===== src/rtl/if_fetch_if.sv =====
// if_fetch_if: bundles the instruction-memory read port and the decode-side
// output port of the fetch stage.
//
// Signals
//   imem_req   fetch -> memory  read request
//   imem_addr  fetch -> memory  read address, stable while imem_req is high and unacked
//   imem_ack   memory -> fetch  read data valid, only meaningful while imem_req is high
//   imem_rdata memory -> fetch  instruction word, sampled when imem_ack is high
//   id_valid   fetch -> decode  buffer head is valid
//   id_ready   decode -> fetch  decode takes the head
//   id_instr   fetch -> decode  head instruction (0 when empty)
//   id_pc      fetch -> decode  head PC (0 when empty)
//
// Handshakes: a transfer happens on a rising clk edge where the initiator's
// request/valid and the responder's ack/ready are both high. imem_ack may be
// high in the same cycle imem_req first rises. id_valid does not depend on
// id_ready, and imem_req does not depend on id_ready.
//
// Modports
//   master : the fetch stage
//   slave  : the memory/decode environment
interface if_fetch_if;
   logic        imem_req;
   logic [15:0] imem_addr;
   logic        imem_ack;
   logic [15:0] imem_rdata;
   logic        id_valid;
   logic        id_ready;
   logic [15:0] id_instr;
   logic [15:0] id_pc;

   modport master (
      output imem_req, imem_addr, id_valid, id_instr, id_pc,
      input  imem_ack, imem_rdata, id_ready
   );

   modport slave (
      input  imem_req, imem_addr, id_valid, id_instr, id_pc,
      output imem_ack, imem_rdata, id_ready
   );
endinterface


===== src/rtl/if_fetch.sv =====
// if_fetch: instruction-fetch stage behind the PC register.
// Reads instruction memory at the current PC, advances the PC (pc_en) when an
// instruction returns, buffers {pc, instr} pairs and hands them to decode.
// A flush (branch redirect) empties the buffer; a fetch that is still in
// flight at that moment is waited out in DROP and its data thrown away.
//
// Configuration macro: IF_FETCH_SKID_EN
//   defined   : two-entry buffer, one instruction per cycle into decode
//   undefined : one-entry buffer, one instruction every two cycles
//
// Ports
//   clk        clock, all state on posedge
//   rst        synchronous active-high reset
//   pc_addr    current PC from the PC register
//   pc_en      PC advances (or loads its branch target) at the next edge
//   flush      branch redirect, same cycle the PC register sees it
//   bus        if_fetch_if.master: imem read port and decode output port
//   dbg_state  1 while in DROP
//   dbg_count  number of buffered entries
module if_fetch (
   input  logic        clk,
   input  logic        rst,
   input  logic [15:0] pc_addr,
   output logic        pc_en,
   input  logic        flush,
   if_fetch_if.master  bus,
   output logic        dbg_state,
   output logic [1:0]  dbg_count
);

`ifdef IF_FETCH_SKID_EN
   localparam logic [1:0] DEPTH = 2'd2;
`else
   localparam logic [1:0] DEPTH = 2'd1;
`endif

   typedef enum logic {RUN = 1'b0, DROP = 1'b1} state_t;

   typedef struct packed {
      logic [15:0] pc;
      logic [15:0] instr;
   } entry_t;

   state_t      state;
   logic [1:0]  count;
   logic [15:0] drop_addr;
   entry_t      head;
`ifdef IF_FETCH_SKID_EN
   entry_t      tail;
`endif

   logic   req;
   logic   ack;
   logic   push;
   logic   pop;
   logic   valid;
   entry_t new_entry;

   // req depends only on registered state, never on id_ready, so a full
   // buffer blocks the request even in the cycle it is being popped.
   always_comb begin
      req       = (state == DROP) || (count < DEPTH);
      ack       = req && bus.imem_ack;
      push      = (state == RUN) && ack && !flush;
      valid     = (count != 2'd0) && !flush;
      pop       = valid && bus.id_ready;
      new_entry = '{pc: pc_addr, instr: bus.imem_rdata};
   end

   assign bus.imem_req  = !rst && req;
   assign bus.imem_addr = rst ? 16'h0000 : ((state == DROP) ? drop_addr : pc_addr);
   assign pc_en         = !rst && (((state == RUN) && ack) || flush);
   assign bus.id_valid  = !rst && valid;
   assign bus.id_pc     = (rst || count == 2'd0) ? 16'h0000 : head.pc;
   assign bus.id_instr  = (rst || count == 2'd0) ? 16'h0000 : head.instr;
   assign dbg_state     = (state == DROP);
   assign dbg_count     = count;

   always_ff @(posedge clk) begin
      if (rst) begin
         state     <= RUN;
         count     <= 2'd0;
         drop_addr <= 16'h0000;
         head      <= '0;
`ifdef IF_FETCH_SKID_EN
         tail      <= '0;
`endif
      end else if (flush) begin
         count <= 2'd0;
         if (state == RUN) begin
            // An unacked request must still complete at the old address;
            // remember it so imem_addr stays stable while we wait.
            if (req && !bus.imem_ack) begin
               drop_addr <= pc_addr;
               state     <= DROP;
            end
         end else if (bus.imem_ack) begin
            state <= RUN;
         end
      end else if (state == DROP) begin
         // Buffer is empty here: DROP is only entered through a flush.
         if (bus.imem_ack) begin
            state <= RUN;
         end
      end else begin
`ifdef IF_FETCH_SKID_EN
         unique case ({push, pop})
            2'b10: begin
               if (count == 2'd0) head <= new_entry;
               else               tail <= new_entry;
               count <= count + 2'd1;
            end
            2'b01: begin
               head  <= tail;
               count <= count - 2'd1;
            end
            2'b11: begin
               if (count == 2'd2) begin
                  head <= tail;
                  tail <= new_entry;
               end else begin
                  head <= new_entry;
               end
            end
            default: ;
         endcase
`else
         unique case ({push, pop})
            2'b10: begin
               head  <= new_entry;
               count <= 2'd1;
            end
            2'b01: begin
               count <= 2'd0;
            end
            2'b11: begin
               head <= new_entry;
            end
            default: ;
         endcase
`endif
      end
   end

endmodule


===== src/flat_wrapper.sv =====
// flat-port wrapper written by rule: the top's interface ports become plain ports
module if_fetch_flat 
  (clk, rst, pc_addr, pc_en, flush, dbg_state, dbg_count, bus_imem_req, bus_imem_addr, bus_id_valid, bus_id_instr, bus_id_pc, bus_imem_ack, bus_imem_rdata, bus_id_ready);
  if_fetch_if bus_i ();
  input  logic clk;
  input  logic rst;
  input  logic [15:0] pc_addr;
  output logic pc_en;
  input  logic flush;
  output logic dbg_state;
  output logic [1:0] dbg_count;
  output wire logic [$bits(bus_i.imem_req)-1:0] bus_imem_req;
  output wire logic [$bits(bus_i.imem_addr)-1:0] bus_imem_addr;
  output wire logic [$bits(bus_i.id_valid)-1:0] bus_id_valid;
  output wire logic [$bits(bus_i.id_instr)-1:0] bus_id_instr;
  output wire logic [$bits(bus_i.id_pc)-1:0] bus_id_pc;
  input wire logic [$bits(bus_i.imem_ack)-1:0] bus_imem_ack;
  input wire logic [$bits(bus_i.imem_rdata)-1:0] bus_imem_rdata;
  input wire logic [$bits(bus_i.id_ready)-1:0] bus_id_ready;
  assign bus_imem_req = bus_i.imem_req;
  assign bus_imem_addr = bus_i.imem_addr;
  assign bus_id_valid = bus_i.id_valid;
  assign bus_id_instr = bus_i.id_instr;
  assign bus_id_pc = bus_i.id_pc;
  assign bus_i.imem_ack = bus_imem_ack;
  assign bus_i.imem_rdata = bus_imem_rdata;
  assign bus_i.id_ready = bus_id_ready;
  if_fetch u_core (.clk(clk), .rst(rst), .pc_addr(pc_addr), .pc_en(pc_en), .flush(flush), .bus(bus_i), .dbg_state(dbg_state), .dbg_count(dbg_count));
endmodule

===== config.mk =====
export PLATFORM = asap7
export DESIGN_NAME = if_fetch_flat
export DESIGN_NICKNAME = d
export VERILOG_FILES = /design/src/rtl/if_fetch_if.sv /design/src/rtl/if_fetch.sv /design/src/flat_wrapper.sv
export SDC_FILE = /design/constraint.sdc
export NUM_CORES = 1
export LEC_CHECK = 0
export BUFFER_PORTS_ARGS = -buffer_cell BUFx2_ASAP7_75t_R
export CORE_MARGIN = 2
export CORE_UTILIZATION = 52
export CORNER = WC
export CTS_CLUSTER_DIAMETER = 15
export DETAILED_ROUTE_END_ITERATION = 7
export PLACE_DENSITY_LB_ADDON = 0.08
export SETUP_SLACK_MARGIN = 2.0
export SLEW_MARGIN = 20
export SYNTH_ARGS = -nofsm -noshare
export SYNTH_HDL_FRONTEND = slang
export SYNTH_SLANG_ARGS = --single-unit
export TNS_END_PERCENT = 5

===== constraint.sdc =====
# times in ps, capacitances in fF
create_clock -name clk -period 580 [get_ports clk]
set_clock_uncertainty 15 [all_clocks]
set_input_delay 174 -clock clk [delete_from_list [all_inputs] [get_ports clk]]
set_output_delay 174 -clock clk [all_outputs]
set_load 0.5 [all_outputs]

==> results by group, run 1 <==
Placement
  • HPWL Detailed: 674 um
  • Input/output buffers: 89
  • Post-place setup slack: 7.00 ps
  • GPL Wtd Cong: 0.518

Synth
  • Average size of a mapped cell: 0.121 um^2
  • Synth area leader: DFFHQNx1
  • Ys Warns: 1
  • Synth top area cells: DFFHQNx1 (32%), OA211x2 (17%), BUFx6f (15%)
  • Yosys cell types: 23
  • Most common cell in the synthesized netlist: OA211x2
  • Post-synth top area share: 0.325
  • Mapped Nets: 407
  • Most frequent cells after synthesis: OA211x2 (64), INVx1 (52), DFFHQNx1 (50)
  • Cells after Synth: 370
  • Post-synth top flop: DFFHQNx1
  • Cell area after synthesis: 44.9 um^2
  • Async set-reset flop share out of synthesis: 0
  • Post-synthesis sequential area ratio: 0.325
  • Seq cells post-synth: 50

Floorplanning
  • Initial Utilization: 0.546
  • Area of the core: 82.3 um^2
  • I/O pin count: 91
  • Vert. Die Dim: 13.3 um
  • Die area: 177 um^2
  • Row Count: 33
  • Die W: 13.3 um

Detailed routing
  • Vias: 2,919
  • Initial DRT Pass Iterations: 4
  • WL per Instance: 1.97 um
  • Avg Vias per Cell: 6.44
  • Final WL: 893 um
  • DRT antenna net count: 0
  • DRT iter0 DRCs: 82
  • DRC: 0

STA
  • Fin crit share: 0.975
  • Final number of setup-violating endpoints: 0
  • F_max: 1770 MHz
  • RSZ-0062 raised after global routing: yes
  • Tmin final: 565 ps
  • Rel. slew slack: 0.433
  • Min Hold Slack: 88.5 ps
  • Worst Tran Pin Value: 182 ps
  • Final Max Slew Viols: 0
  • Fin worst setup slack: 14.5 ps
  • Final hold viol count: 0

Critical path
  • Crit path DAT: 376 ps
  • Startpoint types: input port
  • Critical path capture point type: output port
  • WS Path Type: in -> out
  • Critical path required time: 391 ps
  • Crit Path Max Fanout: 6

Pwr
  • Peak supply drop: 0.000911 V
  • Power consumption: 0.000168 W
  • PwrDens: 3730 nW/um^2
  • Pleak: 560 nW

Clock network
  • Hold Buf Count CTS: 0
  • Htree depth: 2
  • Worst skew pair latency: 85 ps
  • CTS clk-pin slew, worst paths: 68 ps
  • Root Driver: BUFx2
  • Total CTS buffers: 5
  • Clock Path Buffers: 2
  • CTS tree: done
  • Clock sinks: 50

Worst hold path
  • HP Class: reg -> reg

Layout
  • Nets@finish: 423
  • Layout cell share with drive strength beyond 1: 0.475
  • Layout Utilization: 0.549
  • Area Overhead vs Synth: 0.487%
  • Ant diodes: 0

Global route
  • Tot GR Track Use: 0.0597
  • GRT overflow: 0
  • First-pass GRT wire length: 1390 um
  • Largest net degree at the start of global routing: 35
  • Vias in the first global route: 2,743

Run
  • Maxcap violations: 0

Status
  • Status: finished, final reports clean
## power by group
group / internal, W / switching (W)
Sequential: 0.0000873 / 0.00000375
Clock: 0.0000190 / 0.0000256
Combinational: 0.0000168 / 0.0000152
Total: 0.000123 / 0.0000445
## cell type report
type	count	area, um^2
clock inverter	1	0.0729
fill	495	37.1
timing repair buffer	103	7.71
tie	1	0.0437
sequential	50	14.6
clock buffer	7	0.773
inverter	53	2.36
tap	66	1.92
multi-input combinational	172	17.7
## layout by cell type (no fill, tap or decap), drive strengths merged, types with 2 or more instances in the layout
master,Yosys,routed
BUF,94,110
DFFHQN,50,50
INV,53,54
NAND2,17,17
NOR2,34,34
OA211,64,64
OR2,2,2
OR3,31,31
OR4,17,17
## worst max-delay path, stage by stage
cell,delay [ps]
BUFx2,37
OR2x2,56
BUFx2,55
NOR2x1,22
BUFx2,31
## kinds of logic (layout without fill, tap and decap cells)
kind of cell	after synthesis	after routing	synth area share
compound gates	69	69	0.179
buf+inv	147	164	0.281
flops	50	50	0.325
other cells	1	1	0.000974
simple gates	103	103	0.214
## timing repair
action	in CTS	in global routing
resized for setup	2	3
gates cloned	0	0
endpoints found under the setup margin	12	16
setup buffers	0	0
hold endpoints to repair	0	0
## metrics by stage
stage / area [um^2] / TNS, ps / std cells
finish: 45.1 / 0 / 453
global route: 45.1 / -1.06 / 453
CTS: 45.1 / 0 / 453
detailed placement: 44.2 / 0 / 445
global placement: 44.2 / 0 / 445
floorplan: 44.9 / 0 / 370
## routing by layer
layer	up-vias	track usage	wire, um	part of all wire
M4	60	0.0262	79	0.088
M7	-	0	0	0
M1	1193	-	-	-
M3	162	0.112	396	0.44
M6	0	0	0	0
M2	1504	0.131	364	0.41
M5	0	0.0231	52	0.058
## path summary, 6_finish.rpt
check / to / cells past startpoint / slack, ps / startpoint
setup reg to reg: u_core.head[15]$_SDFFE_PP0P_ / 5 / 66 / u_core.dbg_state$_SDFF_PP0_
hold / removal: u_core.head[13]$_SDFFE_PP0P_ / 2 / 88 / u_core.head[13]$_SDFFE_PP0P_
hold reg to reg: u_core.head[13]$_SDFFE_PP0P_ / 2 / 88 / u_core.head[13]$_SDFFE_PP0P_
setup / recovery: bus_id_pc[1] / 5 / 15 / rst
## registers in the layout, indices dropped and copies added, names as in the netlist
| signal | count |
|---|---|
| u_core.dbg_count | 1 |
| u_core.head | 32 |
| u_core.drop_addr | 16 |
| u_core.dbg_state | 1 |
Note: power is estimated with default switching activity, not from simulation.
==> run 2: changes to the inputs <==
--- a/config.mk
+++ b/config.mk
@@ -6,8 +6,11 @@
 export NUM_CORES = 1
 export LEC_CHECK = 0
 export BUFFER_PORTS_ARGS = -buffer_cell BUFx2_ASAP7_75t_R
+export CELL_PAD_IN_SITES_DETAIL_PLACEMENT = 1
+export CELL_PAD_IN_SITES_GLOBAL_PLACEMENT = 1
+export CORE_ASPECT_RATIO = 0.6
 export CORE_MARGIN = 2
-export CORE_UTILIZATION = 52
+export CORE_UTILIZATION = 41
 export CORNER = WC
 export CTS_CLUSTER_DIAMETER = 15
 export DETAILED_ROUTE_END_ITERATION = 7
==> results by group, run 2 (synthesis results as in run 1) <==
Status
  • Status: finished, final reports clean

Global route
  • GRT overflow: 0 (unchanged)
  • First-pass GRT wire length: 1550 um (+11%)
  • Tot GR Track Use: 0.0572 (-0.00249)
  • Largest net degree at the start of global routing: 35 (unchanged)
  • Vias in the first global route: 2,837 (+3.4%)

Floorplanning
  • I/O pin count: 91 (unchanged)
  • Row Count: 29 (-12%)
  • Vert. Die Dim: 12.1 um (-8.9%)
  • Die W: 17.5 um (+32%)
  • Initial Utilization: 0.427 (-0.119)
  • Die area: 212 um^2 (+20%)
  • Area of the core: 105 um^2 (+28%)

Clock network
  • Clock Path Buffers: 2 (unchanged)
  • Root Driver: BUFx4
  • CTS clk-pin slew, worst paths: 45 ps (-23 ps)
  • Clock sinks: 50 (unchanged)
  • CTS tree: done
  • Htree depth: 2 (unchanged)
  • Hold Buf Count CTS: 0 (unchanged)
  • Total CTS buffers: 5 (unchanged)
  • Worst skew pair latency: 85 ps (about the same)

Placement
  • Input/output buffers: 89 (unchanged)
  • HPWL Detailed: 758 um (+12%)
  • GPL Wtd Cong: 0.547 (+5.6%)

Detailed routing
  • Vias: 2,973 (+1.8%)
  • DRT iter0 DRCs: 96 (+17%)
  • DRC: 0 (unchanged)
  • Avg Vias per Cell: 6.65 (+3.2%)
  • DRT antenna net count: 0 (unchanged)
  • WL per Instance: 2.25 um (+14%)
  • Final WL: 1010 um (+13%)
  • Initial DRT Pass Iterations: 4 (unchanged)

Critical path
  • Critical R2R Launch: u_core.dbg_state$_SDFF_PP0_
  • Critical path required time: 391 ps (about the same)
  • Crit Path Max Fanout: 11 (+5)
  • Critical path capture point type: output port
  • Startpoint types: input port
  • Crit path DAT: 370 ps (-7 ps)
  • Worst setup startpoint: rst
  • WS Path Type: in -> out

Layout
  • Ant diodes: 0 (unchanged)
  • Nets@finish: 425 (+0.47%)
  • Layout cell share with drive strength beyond 1: 0.478 (+0.00270)
  • Max reg flops: 32 (unchanged)
  • Largest register by flop count: u_core.head
  • Commonest non-fill, non-tap cell in the layout: BUFx2
  • Area Overhead vs Synth: 1.36%
  • Largest registers: u_core.head (32), u_core.drop_addr (16)
  • Commonest non-fill, non-tap cells in the layout: BUFx2 (99), OA211x2 (64), INVx1 (51)

STA
  • Setup TNS: 0 ps (unchanged)
  • Final number of setup-violating endpoints: 0 (unchanged)
  • Worst Tran Pin Value: 176 ps (-5.62 ps)
  • Final Max Slew Viols: 0 (unchanged)
  • Fin crit share: 0.963 (-0.0118)
  • Final hold viol count: 0 (unchanged)
  • Min Hold Slack: 88.6 ps (+0.145 ps)
  • RSZ-0062 raised after global routing: no
  • Rel. slew slack: 0.450 (+0.0176)
  • Tmin final: 559 ps (-6.83 ps)
  • F_max: 1790 MHz (+1.2%)

Worst hold path
  • HP Class: reg -> reg
  • HP Start: u_core.head[13]$_SDFFE_PP0P_

Pwr
  • PwrDens: 4060 nW/um^2 (+9.0%)
  • Peak supply drop: 0.00122 V (+34%)
  • Pleak: 573 nW (+2.3%)

Run
  • Maxcap violations: 0 (unchanged)
-- run 2: what timing repair did --
| action | in CTS | in global routing |
|---|---|---|
| setup buffers | 1 | 0 |
| setup endpoints to repair | 11 | 0 |
| resized for setup | 1 | 0 |
-- run 2: metrics by stage --
stage | utilization | total power (W) | instance area, um^2 | std cells | setup WS, ps
after floorplan | - | 0.000133 | 44.9 | 370 | 57.0
after global placement | 0.419 | 0.000128 | 44.2 | 438 | 25.4
after detailed placement | 0.419 | 0.000128 | 44.2 | 438 | 23.9
after CTS | 0.432 | 0.000186 | 45.5 | 447 | 23.1
after global routing | 0.432 | 0.000191 | 45.5 | 447 | 11.7
final | 0.432 | 0.000185 | 45.5 | 447 | 21.4
-- run 2: metal layers --
| layer | part of all wire | wire (um) | vias to the layer above | track usage |
|---|---|---|---|---|
| M7 | 0 | 0 | - | 0 |
| M1 | - | - | 1197 | - |
| M6 | 0 | 0 | 0 | 0 |
| M4 | 0.089 | 90 | 61 | 0.0288 |
| M5 | 0.053 | 53 | 0 | 0.0186 |
| M2 | 0.46 | 465 | 1544 | 0.141 |
| M3 | 0.40 | 398 | 171 | 0.0933 |
-- run 2: path summary, 6_finish.rpt --
| check | slack [ps] | end | cells after the start |
|---|---|---|---|
| max | 21 | bus_imem_addr[2] | 5 |
| min | 89 | u_core.head[13]$_SDFFE_PP0P_ | 2 |
| max reg2reg | 105 | u_core.head[1]$_SDFFE_PP0P_ | 5 |
| min reg2reg | 89 | u_core.head[13]$_SDFFE_PP0P_ | 2 |
-- run 2: layout make-up --
cell class | count | area (um^2)
fill | 718 | 59.7
multi-input combinational | 172 | 17.7
sequential | 50 | 14.6
timing repair buffer | 105 | 7.92
inverter | 53 | 2.36
tap | 58 | 1.69
clock buffer | 8 | 1.27
tie | 1 | 0.0437
-- run 2: power breakdown --
part           internal (W)  leakage (nW)  switching [W]
Combinational     0.0000171           413      0.0000158
Sequential        0.0000872           136     0.00000379
Clock             0.0000338          24.3      0.0000266
Total              0.000138           573      0.0000462
-- run 2: critical path, cell delays in order --
cell	delay [ps]
BUFx2	30
INVx2	29
BUFx3	45
OA211x2	58
BUFx2	31
==> run 3: changes to the inputs <==
--- a/config.mk
+++ b/config.mk
@@ -10,7 +10,7 @@
 export CELL_PAD_IN_SITES_GLOBAL_PLACEMENT = 1
 export CORE_ASPECT_RATIO = 0.6
 export CORE_MARGIN = 2
-export CORE_UTILIZATION = 41
+export CORE_UTILIZATION = 30
 export CORNER = WC
 export CTS_CLUSTER_DIAMETER = 15
 export DETAILED_ROUTE_END_ITERATION = 7
==> results by group, run 3 (synthesis results as in run 1) <==
STA
  • Final number of setup-violating endpoints: 0 (unchanged)
  • Setup TNS: 0 ps (unchanged)
  • Min Hold Slack: 90.0 ps (+1.39 ps)
  • RSZ-0062 raised after global routing: no
  • Tmin final: 560 ps (+1.66 ps)
  • Rel. slew slack: 0.444 (-0.00592)
  • F_max: 1780 MHz (-0.30%)
  • Final hold viol count: 0 (unchanged)
  • Final Max Slew Viols: 0 (unchanged)
  • Fin crit share: 0.966 (+0.00286)
  • Worst Tran Pin Value: 178 ps (+1.90 ps)

Clock network
  • Clock Path Buffers: 2 (unchanged)
  • Setup bufs post-CTS: 0 (-1)
  • Clock sinks: 50 (unchanged)
  • Htree depth: 2 (unchanged)
  • Worst skew pair latency: 83 ps (-2 ps)
  • Total CTS buffers: 5 (unchanged)
  • Hold Buf Count CTS: 0 (unchanged)
  • Root Driver: BUFx4
  • CTS resizes: 0 (-1)
  • CTS tree: done
  • CTS clk-pin slew, worst paths: 41 ps (-4 ps)

Layout
  • FF/Latch Area: 14.6 um^2 (unchanged)
  • Multi-input gate area: 17.7 um^2 (unchanged)
  • Commonest non-fill, non-tap cells in the layout: BUFx2 (96), OA211x2 (64), INVx1 (51)
  • Area Overhead vs Synth: 0.292%
  • Commonest non-fill, non-tap cell in the layout: BUFx2
  • Ant diodes: 0 (unchanged)
  • Largest registers: u_core.head (32), u_core.drop_addr (16)
  • Fill count: 852 (+19%)
  • Largest register by flop count: u_core.head
  • Max reg flops: 32 (unchanged)
  • Nets@finish: 421 (-0.94%)
  • Layout cell share with drive strength beyond 1: 0.473 (-0.00542)

Detailed routing
  • Avg Vias per Cell: 6.55 (-1.6%)
  • Final WL: 1110 um (+10%)
  • DRT iter0 DRCs: 91 (-5.2%)
  • Initial DRT Pass Iterations: 2 (-2)
  • Vias: 2,965 (-0.27%)
  • WL per Instance: 2.45 um (+9.0%)
  • DRC: 0 (unchanged)
  • DRT antenna net count: 0 (unchanged)

Pwr
  • Cell-internal power: 0.000120 W (-13%)
  • Clock share of power: 0.258 (-0.069)
  • Sw Share: 0.280 (+0.0306)
  • Peak supply drop: 0.000890 V (-27%)
  • Combinational fraction of design power: 0.198 (+0.018)
  • PwrDens: 3710 nW/um^2 (-8.5%)
  • Part of the power in registers: 0.544 (+0.051)
  • Net load switching power: 0.0000469 W (+1.6%)
  • Pleak: 556 nW (-2.9%)

Critical path
  • Startpoint types: input port
  • Critical path capture point type: output port
  • Critical path required time: 391 ps (about the same)
  • Crit path DAT: 371 ps (+2 ps)
  • Flop2flop setup slack: 113 ps (+8 ps)
  • CP max stage cell: BUFx10
  • WS Path Type: in -> out
  • Critical Path Max Stage Delay: 45 ps (-13 ps)
  • Worst path cell trace: BUFx2 -> OR2x2 -> BUFx10 -> NOR2x1 -> BUFx2
  • Crit Path Max Fanout: 24 (+13)
  • WP buf/inv: 3 (-1)
  • Crit path max-delay family: buffers and inverters
  • Cell mode on critical path: BUFx2

Floorplanning
  • Row Count: 34 (+17%)
  • I/O pin count: 91 (unchanged)
  • Die W: 19.8 um (+13%)
  • Area of the core: 144 um^2 (+37%)
  • Die area: 267 um^2 (+26%)
  • Vert. Die Dim: 13.5 um (+11%)
  • Initial Utilization: 0.311 (-0.115)

Worst hold path
  • HP Class: reg -> reg

Placement
  • Input/output buffers: 89 (unchanged)
  • GPL Wtd Cong: 0.522 (-4.6%)
  • HPWL Detailed: 831 um (+9.6%)

Global route
  • Vias in the first global route: 2,911 (+2.6%)
  • GRT overflow: 0 (unchanged)
  • Largest net degree at the start of global routing: 35 (unchanged)
  • Tot GR Track Use: 0.0495 (-0.00770)
  • First-pass GRT wire length: 1660 um (+6.8%)

Status
  • Status: finished, final reports clean

Run
  • Maxcap violations: 0 (unchanged)
## run 3: layout make-up
type | count | area share
multi-input combinational | 172 | 0.392
sequential | 50 | 0.324
timing repair buffer | 101 | 0.170
inverter | 53 | 0.0524
tap | 68 | 0.0440
clock buffer | 6 | 0.0139
clock inverter | 2 | 0.00324
tie | 1 | 0.000971
## run 3: per-layer routing
layer | share of wire | GRT usage | vias up | wire length, um
M1 | - | - | 1189 | -
M2 | 0.47 | 0.121 | 1562 | 518
M7 | 0 | 0 | - | 0
M3 | 0.38 | 0.0805 | 153 | 422
M5 | 0.059 | 0.0171 | 0 | 66
M4 | 0.093 | 0.0261 | 61 | 103
M6 | 0 | 0 | 0 | 0
## run 3: through the flow
| step | total power [W] | utilization | instances | setup slack (ps) | instance area, um^2 |
|---|---|---|---|---|---|
| finish | 0.000167 | 0.312 | 453 | 19.7 | 45.1 |
| global route | 0.000174 | 0.312 | 453 | 7.25 | 45.1 |
| CTS | 0.000169 | 0.312 | 453 | 6.71 | 44.9 |
| detailed placement | 0.000128 | 0.306 | 445 | 6.65 | 44.2 |
| global placement | 0.000128 | 0.306 | 445 | 6.65 | 44.2 |
| floorplan | 0.000133 | - | 370 | 57.0 | 44.9 |
## run 3: power groups by stage
stage | registers [W] | clock network [W] | logic, W
floorplan | 0.0000942 | 0 | 0.0000388
global placement | 0.0000945 | 0 | 0.0000336
detailed placement | 0.0000945 | 0 | 0.0000336
CTS | 0.0000911 | 0.0000442 | 0.0000338
global route | 0.0000914 | 0.0000464 | 0.0000357
finish | 0.0000910 | 0.0000431 | 0.0000332
## run 3: worst reg2reg max path: stages (launching register included)
cell and delay [ps]:
DFFHQNx1 92, BUFx2 53, NAND3x2 30, BUFx3 83
NOR2x2 110, OA211x2 86
## run 3: worst paths after layout
kind | from | to | cells past startpoint
setup reg to reg | u_core.dbg_state$_SDFF_PP0_ | u_core.head[10]$_SDFFE_PP0P_ | 5
hold reg to reg | u_core.head[13]$_SDFFE_PP0P_ | u_core.head[13]$_SDFFE_PP0P_ | 2
setup / recovery | rst | bus_id_pc[2] | 5
hold / removal | u_core.head[13]$_SDFFE_PP0P_ | u_core.head[13]$_SDFFE_PP0P_ | 2
